`src/rtl/imem_loader_pkg.sv`:
```
// imem_loader_pkg: state and error encodings shared by the boot loader.
package imem_loader_pkg;
    typedef enum logic [2:0] {
        S_IDLE   = 3'd0,
        S_HDR_HI = 3'd1,
        S_HDR_LO = 3'd2,
        S_DATA   = 3'd3,
        S_CHK    = 3'd4,
        S_DONE   = 3'd5,
        S_ERR    = 3'd6
    } state_e;
    localparam logic [1:0] ERR_NONE = 2'b00;
    localparam logic [1:0] ERR_OVF  = 2'b01;
    localparam logic [1:0] ERR_CHK  = 2'b10;
    localparam int HDR_BYTES = 2;
endpackage

```
`src/rtl/imem_word_packer.sv`:
```
// imem_word_packer: packs big-endian bytes into 32-bit words, one-cycle word_valid.
module imem_word_packer (
    input  logic        clk_i,
    input  logic        rst_ni,
    input  logic        clr_i,
    input  logic        en_i,
    input  logic [7:0]  byte_i,
    output logic        last_o,
    output logic        word_valid_o,
    output logic [31:0] word_o
);
    logic [1:0]  lane_q;
    logic [23:0] sr_q;

    assign last_o = lane_q == 2'd3;

    always_ff @(posedge clk_i or negedge rst_ni) begin
        if (!rst_ni) begin
            lane_q       <= '0;
            sr_q         <= '0;
            word_valid_o <= 1'b0;
            word_o       <= '0;
        end else begin
            word_valid_o <= en_i && last_o && !clr_i;
            if (clr_i) begin
                lane_q <= '0;
                sr_q   <= '0;
            end else if (en_i) begin
                lane_q <= lane_q + 2'd1;
                sr_q   <= {sr_q[15:0], byte_i};
                if (last_o) word_o <= {sr_q, byte_i};
            end
        end
    end
endmodule

```
`src/rtl/imem_loader.sv`:
```
// imem_loader: framed byte-stream boot loader writing IM and holding the CPU
// in reset until the image checksum verifies.
module imem_loader
    import imem_loader_pkg::*;
#(
    parameter int ADDR_W        = 8,
    parameter bit HOLD_AT_RESET = 1'b1
) (
    input  logic              clk_i,
    input  logic              rst_ni,
    input  logic              start_i,
    input  logic              in_valid_i,
    input  logic [7:0]        in_data_i,
    output logic              in_ready_o,
    output logic              im_we_o,
    output logic [ADDR_W-1:0] im_addr_o,
    output logic [31:0]       im_wdata_o,
    output logic              cpu_hold_o,
    output logic              done_o,
    output logic              err_o,
    output logic [1:0]        err_code_o
);
    localparam logic [16:0] DEPTH = 17'd1 << ADDR_W;

    state_e                   state_q;
    logic [HDR_BYTES*8-1:0]   cnt_q;
    logic [7:0]               sum_q;
    logic [16:0]              wcnt_q;
    logic                     xfer, start_ok, last;
    logic [7:0]               sum_nxt;
    logic [16:0]              n_hdr, wcnt_nxt;

    assign xfer     = in_valid_i && in_ready_o;
    assign start_ok = start_i && (state_q == S_IDLE || state_q == S_DONE || state_q == S_ERR);
    assign sum_nxt  = sum_q + in_data_i;
    assign n_hdr    = {1'b0, cnt_q[15:8], in_data_i};
    assign wcnt_nxt = wcnt_q + 17'd1;

    imem_word_packer u_packer (
        .clk_i       (clk_i),
        .rst_ni      (rst_ni),
        .clr_i       (start_ok),
        .en_i        (xfer && state_q == S_DATA),
        .byte_i      (in_data_i),
        .last_o      (last),
        .word_valid_o(im_we_o),
        .word_o      (im_wdata_o)
    );

    always_ff @(posedge clk_i or negedge rst_ni) begin
        if (!rst_ni) begin
            state_q    <= S_IDLE;
            cnt_q      <= '0;
            sum_q      <= '0;
            wcnt_q     <= '0;
            in_ready_o <= 1'b0;
            im_addr_o  <= '0;
            cpu_hold_o <= HOLD_AT_RESET;
            done_o     <= 1'b0;
            err_o      <= 1'b0;
            err_code_o <= ERR_NONE;
        end else begin
            case (state_q)
                S_IDLE, S_DONE, S_ERR: if (start_i) begin
                    state_q    <= S_HDR_HI;
                    sum_q      <= '0;
                    wcnt_q     <= '0;
                    in_ready_o <= 1'b1;
                    cpu_hold_o <= 1'b1;
                    done_o     <= 1'b0;
                    err_o      <= 1'b0;
                    err_code_o <= ERR_NONE;
                end
                S_HDR_HI: if (xfer) begin
                    cnt_q[15:8] <= in_data_i;
                    sum_q       <= sum_nxt;
                    state_q     <= S_HDR_LO;
                end
                S_HDR_LO: if (xfer) begin
                    cnt_q[7:0] <= in_data_i;
                    sum_q      <= sum_nxt;
                    if (n_hdr > DEPTH) begin
                        state_q    <= S_ERR;
                        in_ready_o <= 1'b0;
                        err_o      <= 1'b1;
                        err_code_o <= ERR_OVF;
                    end else begin
                        state_q <= (n_hdr == 17'd0) ? S_CHK : S_DATA;
                    end
                end
                S_DATA: if (xfer) begin
                    sum_q <= sum_nxt;
                    if (last) begin
                        im_addr_o <= wcnt_q[ADDR_W-1:0];
                        wcnt_q    <= wcnt_nxt;
                        if (wcnt_nxt == {1'b0, cnt_q}) state_q <= S_CHK;
                    end
                end
                S_CHK: if (xfer) begin
                    in_ready_o <= 1'b0;
                    if (sum_nxt == 8'd0) begin
                        state_q    <= S_DONE;
                        done_o     <= 1'b1;
                        cpu_hold_o <= 1'b0;
                    end else begin
                        state_q    <= S_ERR;
                        err_o      <= 1'b1;
                        err_code_o <= ERR_CHK;
                    end
                end
                default: state_q <= S_IDLE;
            endcase
        end
    end
endmodule

```
`config.mk`:
```
export PLATFORM = ihp-sg13g2
export DESIGN_NAME = imem_loader
export DESIGN_NICKNAME = d
export VERILOG_FILES = /design/src/rtl/imem_loader_pkg.sv /design/src/rtl/imem_word_packer.sv /design/src/rtl/imem_loader.sv
export SDC_FILE = /design/constraint.sdc
export NUM_CORES = 1
export LEC_CHECK = 0
export ABC_AREA = 1
export ABC_CLOCK_PERIOD_IN_PS = 4450
export BUFFER_PORTS_ARGS = -buffer_cell sg13g2_buf_2
export CAP_MARGIN = 20
export CELL_PAD_IN_SITES_DETAIL_PLACEMENT = 1
export CELL_PAD_IN_SITES_GLOBAL_PLACEMENT = 2
export CORE_ASPECT_RATIO = 0.6
export CORE_MARGIN = 20
export CORE_UTILIZATION = 42
export CTS_BUF_LIST = sg13g2_buf_16
export DETAILED_ROUTE_END_ITERATION = 8
export GPL_TIMING_DRIVEN = 0
export PLACE_DENSITY_LB_ADDON = 0.15
export RECOVER_POWER = 25
export SLEW_MARGIN = 25
export SYNTH_ARGS = -nofsm -noshare
export SYNTH_HDL_FRONTEND = slang
export SYNTH_SLANG_ARGS = --single-unit
```
`constraint.sdc`:
```
create_clock -name clk_i -period 4.45 [get_ports clk_i]
set_input_delay 0.2225 -clock clk_i [delete_from_list [all_inputs] [get_ports clk_i]]
set_output_delay 0.2225 -clock clk_i [all_outputs]
set_load 0.05 [all_outputs]
```
==> results of run 1 <==
==> flip-flops by register name, summed over array words and instances (netlist names) <==
signal	cells
u_packer.word_o	32
cpu_hold_o	1
in_ready_o	1
u_packer.sr_q	24
sum_q	8
im_addr_o	8
u_packer.lane_q	2
err_o	1
done_o	1
state_q	3
cnt_q	16
err_code_o	2
wcnt_q	17
u_packer.word_valid_o	1
==> synth_stat cells, drive strengths merged <==
cell type	number
nand2	143
dfrbpq	117
inv	77
o21ai	73
nor2	48
a21oi	40
buf	20
nand3	18
xor2	16
xnor2	14
nor3	11
mux2	9
nand4	7
nand2b	3
nor2b	3
a21o	1
a22oi	1
and2	1
nand3b	1
nor4	1
==> power groups by stage <==
stage | Sequential, mW | Combinational [mW] | Clock [mW]
3_5_place_dp | 1.89 | 0.830 | 0
6_report | 1.88 | 0.822 | 2.11
4_1_cts | 1.88 | 0.841 | 2.12
3_3_place_gp | 1.88 | 0.784 | 0
2_1_floorplan | 2.04 | 0.394 | 0
5_1_grt | 1.90 | 0.909 | 2.18
==> logic make-up after synthesis <==
group	share of synthesized area
AO/OA/AOI/OAI	0.106
multiplexers	0.0166
flip-flops	0.581
XOR/XNOR	0.0442
buffers and inverters	0.0620
AND/OR/NAND/NOR	0.190
==> metal layers <==
metal | global-route usage | vias to the layer above | wire, um
Metal1 | - | 2326 | -
Metal2 | 0.184 | 2130 | 11300
Metal3 | 0.143 | 39 | 11100
Metal4 | 0.000459 | 0 | 239
Metal5 | 0 | - | 0
==> how the worst max path moves through the flow <==
stage          startpoint             endpoint  slack (ns)
6_report       state_q[1]  u_packer.word_o[25]        2.19
4_1_cts        state_q[1]  u_packer.word_o[25]        2.17
5_1_grt        state_q[1]  u_packer.word_o[25]        2.01
2_1_floorplan   wcnt_q[0]           state_q[1]        2.81
3_3_place_gp    wcnt_q[0]           state_q[2]        2.47
3_5_place_dp   state_q[1]  u_packer.word_o[25]        2.21
==> per-stage QoR <==
stage          power, mW  cell area [um^2]  hold WS [ns]  worst slack [ns]
3_5_place_dp        2.72             10700         0.281              2.21
2_1_floorplan       2.43              9860         0.268              2.81
4_1_cts             4.85             12900         0.230              2.17
3_3_place_gp        2.67             10400         0.276              2.47
5_1_grt             4.99             12900         0.242              2.01
6_report            4.81             12900         0.244              2.19
==> area by class of cell <==
type	instances	area [um^2]
fill	1398	9460
clock inverter	11	59.9
buffer	20	192
clock buffer	49	2220
timing repair buffer	95	769
sequential	117	5730
inverter	77	419
multi-input combinational	390	3520
==> critical path, stage by stage (launching register included) <==
cell and delay, ns:
dfrbpq_1 0.21, inv_1 0.10, nor3_1 0.27, inv_1 0.10, nor2_1 0.10, inv_1 0.07, buf_1 0.16, nor2_1 0.09
buf_1 0.13, buf_1 0.20, buf_1 0.19, buf_1 0.28, mux2_1 0.23
==> results.md, run 1 <==
* Sw frac at 0.246
* Setup TNS at 0 ns
* # nets final at about 760
* Post-synth top area cell: dfrbpq_1
* RSZ-0062 raised after global routing: no
* TAP cells at 0
* Static leakage at roughly 630 nW
* Final Non-Filler Cells at between 700 and 800
* Via count at approximately 4500
* P per Cell Area at 373 mW/mm^2
* Worst r2r dst: u_packer.word_o[25]
* Syn_nets at 616
* Area delta synth->final at 30.9%
* Crit Path Category: flip-flop to flip-flop
* Worst reg2reg startpoint: state_q[1]
* CTS Root Buffer Type: buf_16
* Setup-failing EPs final at 0
* Startpoint of the lowest-slack hold path: in_data_i[0]
* HP Class: primary input to flip-flop
* Initial Util at 0.441
* Die area at approximately 0.038 mm^2
* Outcome: finished with violations
* Hold_buf cts at 0
* Comb pwr share at 0.171
* Wirelength per Cell at 29.9 um
* GP Congestion at a little under 0.5
* Post_cts resized at 0
* DRT antenna net count at 0
* Post-route DRC at 0
* Clock Power Share at 0.439
* Core area at ~0.022 mm^2
* Worst hold endpoint: sum_q[0]
* Share of cells above drive strength 1 at 0.141
* Most common cell after layout, fill and taps aside: nand2_1
* Vias in the first global route at just over 5000
* FF+latch count, synth at around 120
* Yosys Warn Count at 1
* Num rows at 30
* Switching Power at about 1.2 mW
* IO Pins at slightly below 60
* Final worst path period need at about 2.3 ns
* Worst R2R Setup Slack at ~2.2 ns
* VDD IR max at about 5300 uV
* Worst-path maximum fanout at 8
* R2R cell count at 12
* DRT Pass-1 Iters at 4
* TritonCTS buffer count at about 50
* H-tree levels at 5
* Placed cell count at 699
* WHS Path Cells at 3
* Cells after Synth at between 600 and 700
* Worst-case clock skew at roughly 0.0055 ns
* Clock Pin Slew Worst Setup and Hold Paths at 0.02 ns
* Post-DP HPWL at around 17000 um
* Avg Cell Area, Syn at around 16 um^2
* Clock Path Buffers at 3
* Max-fanout violation count at 1
* DRT iter0 DRCs at approximately 140
* Synth cell types at 24
* Post-layout util at 0.577
* Failing checks: max-fanout violations
* Postcts setup bufs at 0
* Largest net degree at the start of global routing at 17
* MaxCap Viol Count at 0
* Internal power at around 3.6 mW
* Slew Limit Fails at 0
* Port Buf Inserts at between 50 and 60
* CP Capture Type: flip-flop
* Arr. time, crit path at about 2.4 ns
* Slew HR at 0.836
* # diodes at 0
* GRT overflow at 0
* Die Y at around 160 um
* Slew @ Worst Pin at about 0.4 ns
* Sequential share of the synthesized area at 0.581
* Largest cells by area after synthesis: dfrbpq_1 58%, nand2_1 10%, o21ai_1 6.7%
* First-pass GRT wire length at 35700 um
* Synth top area share at 0.581
* Commonest non-fill, non-tap cells in the layout: 139 x nand2_1, 117 x dfrbpq_1, 88 x inv_1, 73 x o21ai_1, 67 x buf_1
* Mapped cell area at 0.00986 mm^2
* Final Hold Fails at 0
* Critical Path RT at roughly 4.6 ns
* Flop pwr share at 0.390
* Initial antenna violation count at 0
* Max Freq at approximately 0.44 GHz
* Die Span X at 238 um
* CTS tree: done
* CP Launch Type: flip-flop
* Clock latency at the later pin of the worst-skew pair at 0.28 ns
* Crit share post-route at 0.507
* Num Clock Sinks at between 100 and 150
* Drt total wl at approximately 23000 um
* Routed vias/inst at 5.92
* GR Util All Layers at 0.0809
Power figures use the tool's default switching activity.
==> inputs of run 2 (changes only) <==
- ABC_AREA: 1 -> 0
- ABC_CLOCK_PERIOD_IN_PS: 4450 -> 2350
- CORE_UTILIZATION: 42 -> 40
- clock period: 4.45 -> 2.35 ns (I/O delays scaled with it)
==> run 2 against run 1 <==
Effect of this change: the flow still finishes with violations (max-fanout violations); design area up 9.4%; critical endpoint is now state_q[1]; largest cell class unchanged; synthesized area grew 12%; non-clock buffer count is 45 higher; critical path depth is 1 lower; sequential power rose by 110%; die area grew 14%; power rose by 120%; count of clock-buffer cells in the layout unchanged; first-iteration DRC count is 93% higher.
==> results.md, run 2 <==
* Sequential share of the synthesized area at 0.519
* Max reg flops at 32
* Core area at between 0.02 and 0.03 mm^2
* Routed vias/inst at between 6 and 7
* DP Worst Slack at about 0.21 ns
* Post-synth top area cell: dfrbpq_1
* FF+latch count, synth at approximately 120
* Largest Register: u_packer.word_o
* Via count at around 5200
* Failing checks: max-fanout violations
* Vias in the first global route at approximately 5700
* Synth top area share at 0.519
* Post-Layout Inst Area at approximately 0.014 mm^2
* Placed cell count at 751
* Setup-failing EPs final at 0
* Post-route DRC at 0
* Multi-input logic area at 0.00454 mm^2
* Yosys Warn Count at 1
* Crit Path Category: flip-flop to flip-flop
* Drt total wl at approximately 27000 um
* DRT iter0 DRCs at about 260
* Crit share post-route at 0.901
* Metal3 wire length at around 13000 um
* Area delta synth->final at 27.9%
* Arr. time, crit path at 2.27 ns
* RSZ-0062 raised after global routing: no
* Fillers at about 1700
* Largest regs: u_packer.word_o (32), u_packer.sr_q (24), wcnt_q (17)
* # nets final at between 800 and 900
* Post-Place Cell Area at roughly 0.012 mm^2
* Critical Path RT at ~2.5 ns
* Slew Limit Fails at 0
* Hold_buf cts at 0
* Metal4 Routed Length at between 300 and 400 um
* Top cells by count, synth: 117 x dfrbpq_1, 97 x o21ai_1, 58 x nand2_1
* Post-DP HPWL at around 20000 um
* HP Class: primary input to flip-flop
* Syn_nets at roughly 660
* CP Launch Type: flip-flop
* Ys flop type: dfrbpq_1
* Max-fanout violation count at 1
* TAP cells at 0
* Setup TNS at 0 ns
* CTS tree: done
* Sequential cell area at between 0.005 and 0.006 mm^2
* Largest net degree at the start of global routing at 17
* Slew @ Worst Pin at around 0.44 ns
* Die Span X at between 200 and 300 um
* DRT Pass-1 Iters at 4
* Worst-path maximum fanout at 8
* Die area at approximately 0.043 mm^2
* Port Buf Inserts at just over 50
* Max Freq at between 0.4 and 0.5 GHz
* Cells after Synth at between 600 and 700
* Clock Path Buffers at 3
* Post-layout util at 0.529
* CTS Root Buffer Type: buf_16
* GR Util All Layers at 0.0837
* Final worst path period need at 2.12 ns
* Initial antenna violation count at 0
* IO Pins at a little under 60
* Avg Cell Area, Syn at 17.0 um^2
* GP Congestion at approximately 0.47
* Most common cell after layout, fill and taps aside: dfrbpq_1
* Wirelength per Cell at roughly 33 um
* Share of cells above drive strength 1 at 0.120
* Clock Pin Slew Worst Setup and Hold Paths at around 0.020 ns
* MaxCap Viol Count at 0
* Metal2 WL at 13700 um
* GRT overflow at 0
* Postcts setup bufs at 0
* Slew HR at 0.826
* First-pass GRT wire length at slightly above 40000 um
* Final WS setup at about 0.23 ns
* TritonCTS buffer count at 49
* Commonest non-fill, non-tap cells in the layout: 117 x dfrbpq_1, 115 x buf_1, 97 x o21ai_1, 58 x nand2_1, 53 x inv_1
* Top-count cell post-synth: dfrbpq_1
* Post_cts resized at 0
* Num Clock Sinks at 117
* DRT antenna net count at 0
* Num rows at 33
* Die Y at roughly 170 um
* Final Hold Fails at 0
* Outcome: finished with violations
* Final Non-Filler Cells at about 800
* Static leakage at roughly 830 nW
* Largest cells by area after synthesis: dfrbpq_1 52%, o21ai_1 8.0%, mux2_1 6.9%
* CP Capture Type: flip-flop
* H-tree levels at 5
* # diodes at 0
* VDD IR max at 6310 uV
* Initial Util at 0.413
* Synth cell types at 31
* Clock latency at the later pin of the worst-skew pair at around 0.28 ns
* P per Cell Area at 742 mW/mm^2
* Mapped cell area at 0.0110 mm^2
* Worst-case clock skew at 0.00812 ns
==> run 2: final timing paths <==
kind,startpoint,end,slack [ns],cells past startpoint
max,wcnt_q[0],state_q[1],0.23,11
min in group asynchronous,rst_ni,sum_q[6],0.38,3
max in group asynchronous,rst_ni,u_packer.word_o[18],1.37,5
min reg2reg,u_packer.word_o[9],u_packer.word_o[9],0.29,2
max reg2reg,wcnt_q[0],state_q[1],0.23,11
min,in_data_i[1],cnt_q[1],0.04,2
==> run 2: critical path: stages (launching register included) <==
cell      delay, ns
dfrbpq_1       0.18
buf_2          0.08
buf_1          0.16
nand4_1        0.16
buf_2          0.15
nor3_1         0.24
xnor2_1        0.13
nor4_1         0.21
nand4_1        0.21
nor4_2         0.22
nor3_1         0.08
or4_1          0.17
==> run 2: metal layers <==
metal / share of wire / track usage / vias to the layer above
Metal5: 0 / 0 / -
Metal2: 0.51 / 0.196 / 2545
Metal3: 0.48 / 0.144 / 61
Metal4: 0.012 / 0.000718 / 0
Metal1: - / - / 2635
==> run 2: report_power, final <==
group	total, mW	switching [mW]	internal [mW]
Clock	4.04	1.01	3.03
Combinational	2.48	1.60	0.887
Sequential	3.95	0.296	3.66
==> run 2: cells by family after synthesis <==
group                  share of synthesized area
AND/OR/NAND/NOR                            0.186
AO/OA/AOI/OAI                              0.121
flip-flops                                 0.519
buffers and inverters                     0.0699
multiplexers                              0.0690
XOR/XNOR                                  0.0342
==> run 2: layout make-up <==
| class | instances | share of cell area |
|---|---|---|
| inverters | 42 | 0.0162 |
| clock inverters | 11 | 0.00424 |
| plain buffers | 56 | 0.0384 |
| clock buffers | 49 | 0.157 |
| repair buffers | 104 | 0.0568 |
| multi-input cells | 435 | 0.321 |
| flip-flops and latches | 117 | 0.406 |
==> run 2: metrics by stage <==
stage,power (mW),hold slack (ns)
2_1_floorplan,5.64,0.215
3_3_place_gp,6.32,0.275
3_5_place_dp,6.48,0.277
4_1_cts,10.6,0.0283
5_1_grt,10.9,0.0226
6_report,10.5,0.0372
==> inputs of run 3 (changes only) <==
- PLACE_DENSITY_LB_ADDON: 0.15 -> 0.12
==> run 3 against run 2 <==
Effect of this change: the run still ends with max-fanout violations unresolved; clock skew is 0.0026 ns lower; non-clock buffer count is 2 lower; global-route usage is 0.27 points higher; combinational power hardly changed; sequential power hardly changed; register-to-register slack hardly changed; worst hold slack better by 0.00055 ns; core utilization hardly changed; design area hardly changed; maximum frequency is 0.56% lower; die area stayed put; critical path depth is 1 higher.
==> results.md, run 3 (same netlist as run 2, synthesis figures left out) <==
* Via count at between 5000 and 6000
* P per Cell Area at 745 mW/mm^2
* Routed vias/inst at roughly 6.5
* GR Util All Layers at 0.0863
* Sequential cell area at about 0.0057 mm^2
* Sw frac at 0.279
* Initial antenna violation count at 0
* Max Freq at roughly 0.47 GHz
* Slew @ Worst Pin at 0.401 ns
* RSZ-0062 raised after global routing: no
* Clock Pin Slew Worst Setup and Hold Paths at around 0.020 ns
* Num Clock Sinks at ~120
* VDD IR max at around 4700 uV
* WHS Path Cells at 2
* Final Hold Fails at 0
* Clock Power Share at 0.385
* Post-layout util at 0.528
* Outcome: finished with violations
* Die area at 0.0429 mm^2
* Wirelength per Cell at 34.0 um
* Post-route DRC at 0
* Largest net degree at the start of global routing at 17
* TAP cells at 0
* HP Class: primary input to flip-flop
* Fillers at between 1500 and 2000
* Internal power at 7.58 mW
* Most common cell after layout, fill and taps aside: dfrbpq_1
* H-tree levels at 5
* Commonest non-fill, non-tap cells in the layout: 117 x dfrbpq_1, 112 x buf_1, 97 x o21ai_1, 58 x nand2_1, 53 x inv_1
* Failing checks: max-fanout violations
* Max reg flops at 32
* # nets final at 815
* Crit Path Category: flip-flop to flip-flop
* Num rows at 33
* Vias in the first global route at between 5000 and 6000
* Setup TNS at 0 ns
* Share of cells above drive strength 1 at 0.122
* Flop pwr share at 0.377
* Max-fanout violation count at 1
* Arr. time, crit path at between 2 and 2.5 ns
* IO Pins at slightly below 60
* R2R cell count at 12
* Worst-path maximum fanout at 8
* First-pass GRT wire length at between 40000 and 50000 um
* DRT iter0 DRCs at between 200 and 250
* CP Launch Type: flip-flop
* Hold_buf cts at 0
* Die Span X at 254 um
* Largest regs: u_packer.word_o (32), u_packer.sr_q (24), wcnt_q (17)
* Initial Util at 0.413
* Static leakage at ~820 nW
* GP Congestion at around 0.47
* GRT overflow at 0
* Comb pwr share at 0.238
* Critical Path RT at between 2 and 3 ns
* Slew HR at 0.840
* Slew Limit Fails at 0
* Clock latency at the later pin of the worst-skew pair at between 0.2 and 0.3 ns
* DRT antenna net count at 0
* CP Capture Type: flip-flop
* TritonCTS buffer count at a little under 50
* Post-DP HPWL at a little over 20000 um
* Post_cts resized at 0
* Area delta synth->final at 27.8%
* # diodes at 0
* Setup-failing EPs final at 0
* Worst-case clock skew at ~0.0055 ns
* Final worst path period need at around 2.1 ns
* Core area at approximately 0.027 mm^2
* Die Y at roughly 170 um
* MaxCap Viol Count at 0
* Largest Register: u_packer.word_o
* Switching Power at ~2.9 mW
* Multi-input logic area at 0.00454 mm^2
* DRT Pass-1 Iters at 4
* Port Buf Inserts at 51
* Worst R2R Setup Slack at approximately 0.22 ns
* CTS tree: done
* Drt total wl at 27600 um
* Crit share post-route at 0.906
* Clock Path Buffers at 3
* CTS Root Buffer Type: buf_16
run 3: worst max-delay path, stage by stage, from the launching register on:
cell and delay [ns]:
dfrbpq_1 0.17, buf_2 0.09, buf_1 0.17, and4_1 0.17, buf_1 0.14, and3_1 0.15, buf_1 0.13, nand2_1 0.13
mux2_1 0.18, nand4_1 0.20, nor4_2 0.22, nor3_1 0.08, or4_1 0.17
run 3: path summary, 6_finish.rpt:
check / startpoint / to
worst max-delay path: wcnt_q[1] / state_q[1]
worst min-delay path: in_data_i[1] / cnt_q[1]
worst max register to register: wcnt_q[1] / state_q[1]
worst min register to register: u_packer.word_o[8] / u_packer.word_o[8]
max in group asynchronous: rst_ni / u_packer.sr_q[11]
min in group asynchronous: rst_ni / wcnt_q[9]
run 3: per-layer routing:
| metal | vias to the layer above | track usage | wire length [um] |
|---|---|---|---|
| Metal3 | 117 | 0.145 | 12900 |
| Metal1 | 2630 | - | - |
| Metal5 | - | 0 | 40 |
| Metal2 | 2489 | 0.207 | 14100 |
| Metal4 | 7 | 0.000205 | 534 |
run 3: metrics by stage:
step	setup WS, ns	area, um^2	total power, mW	cells	hold WS, ns
4_1_cts	0.185	14100	10.6	811	0.0274
3_3_place_gp	0.418	11500	6.31	701	0.277
6_report	0.222	14100	10.5	812	0.0378
5_1_grt	0.000782	14100	10.9	812	0.0228
3_5_place_dp	0.217	11900	6.49	751	0.280
2_1_floorplan	0.785	11000	5.64	650	0.215
run 3: area by class of cell:
class / count / share of cell area
flip-flops and latches: 117 / 0.406
multi-input cells: 435 / 0.321
clock buffers: 49 / 0.158
repair buffers: 102 / 0.0559
plain buffers: 56 / 0.0384
inverters: 42 / 0.0162
clock inverters: 11 / 0.00424
run 3: repair_timing:
| item | CTS | global route |
|---|---|---|
| setup buffers | 0 | 1 |
| setup endpoints to repair | 0 | 2 |
| endpoints found under the hold margin | 0 | 0 |
run 3: power groups by stage:
stage	clock [mW]	combinational, mW	sequential, mW
after floorplan	0	1.28	4.36
after global placement	0	2.35	3.96
after detailed placement	0	2.52	3.97
after CTS	4.06	2.56	3.97
after global routing	4.16	2.74	4.02
final	4.05	2.51	3.96
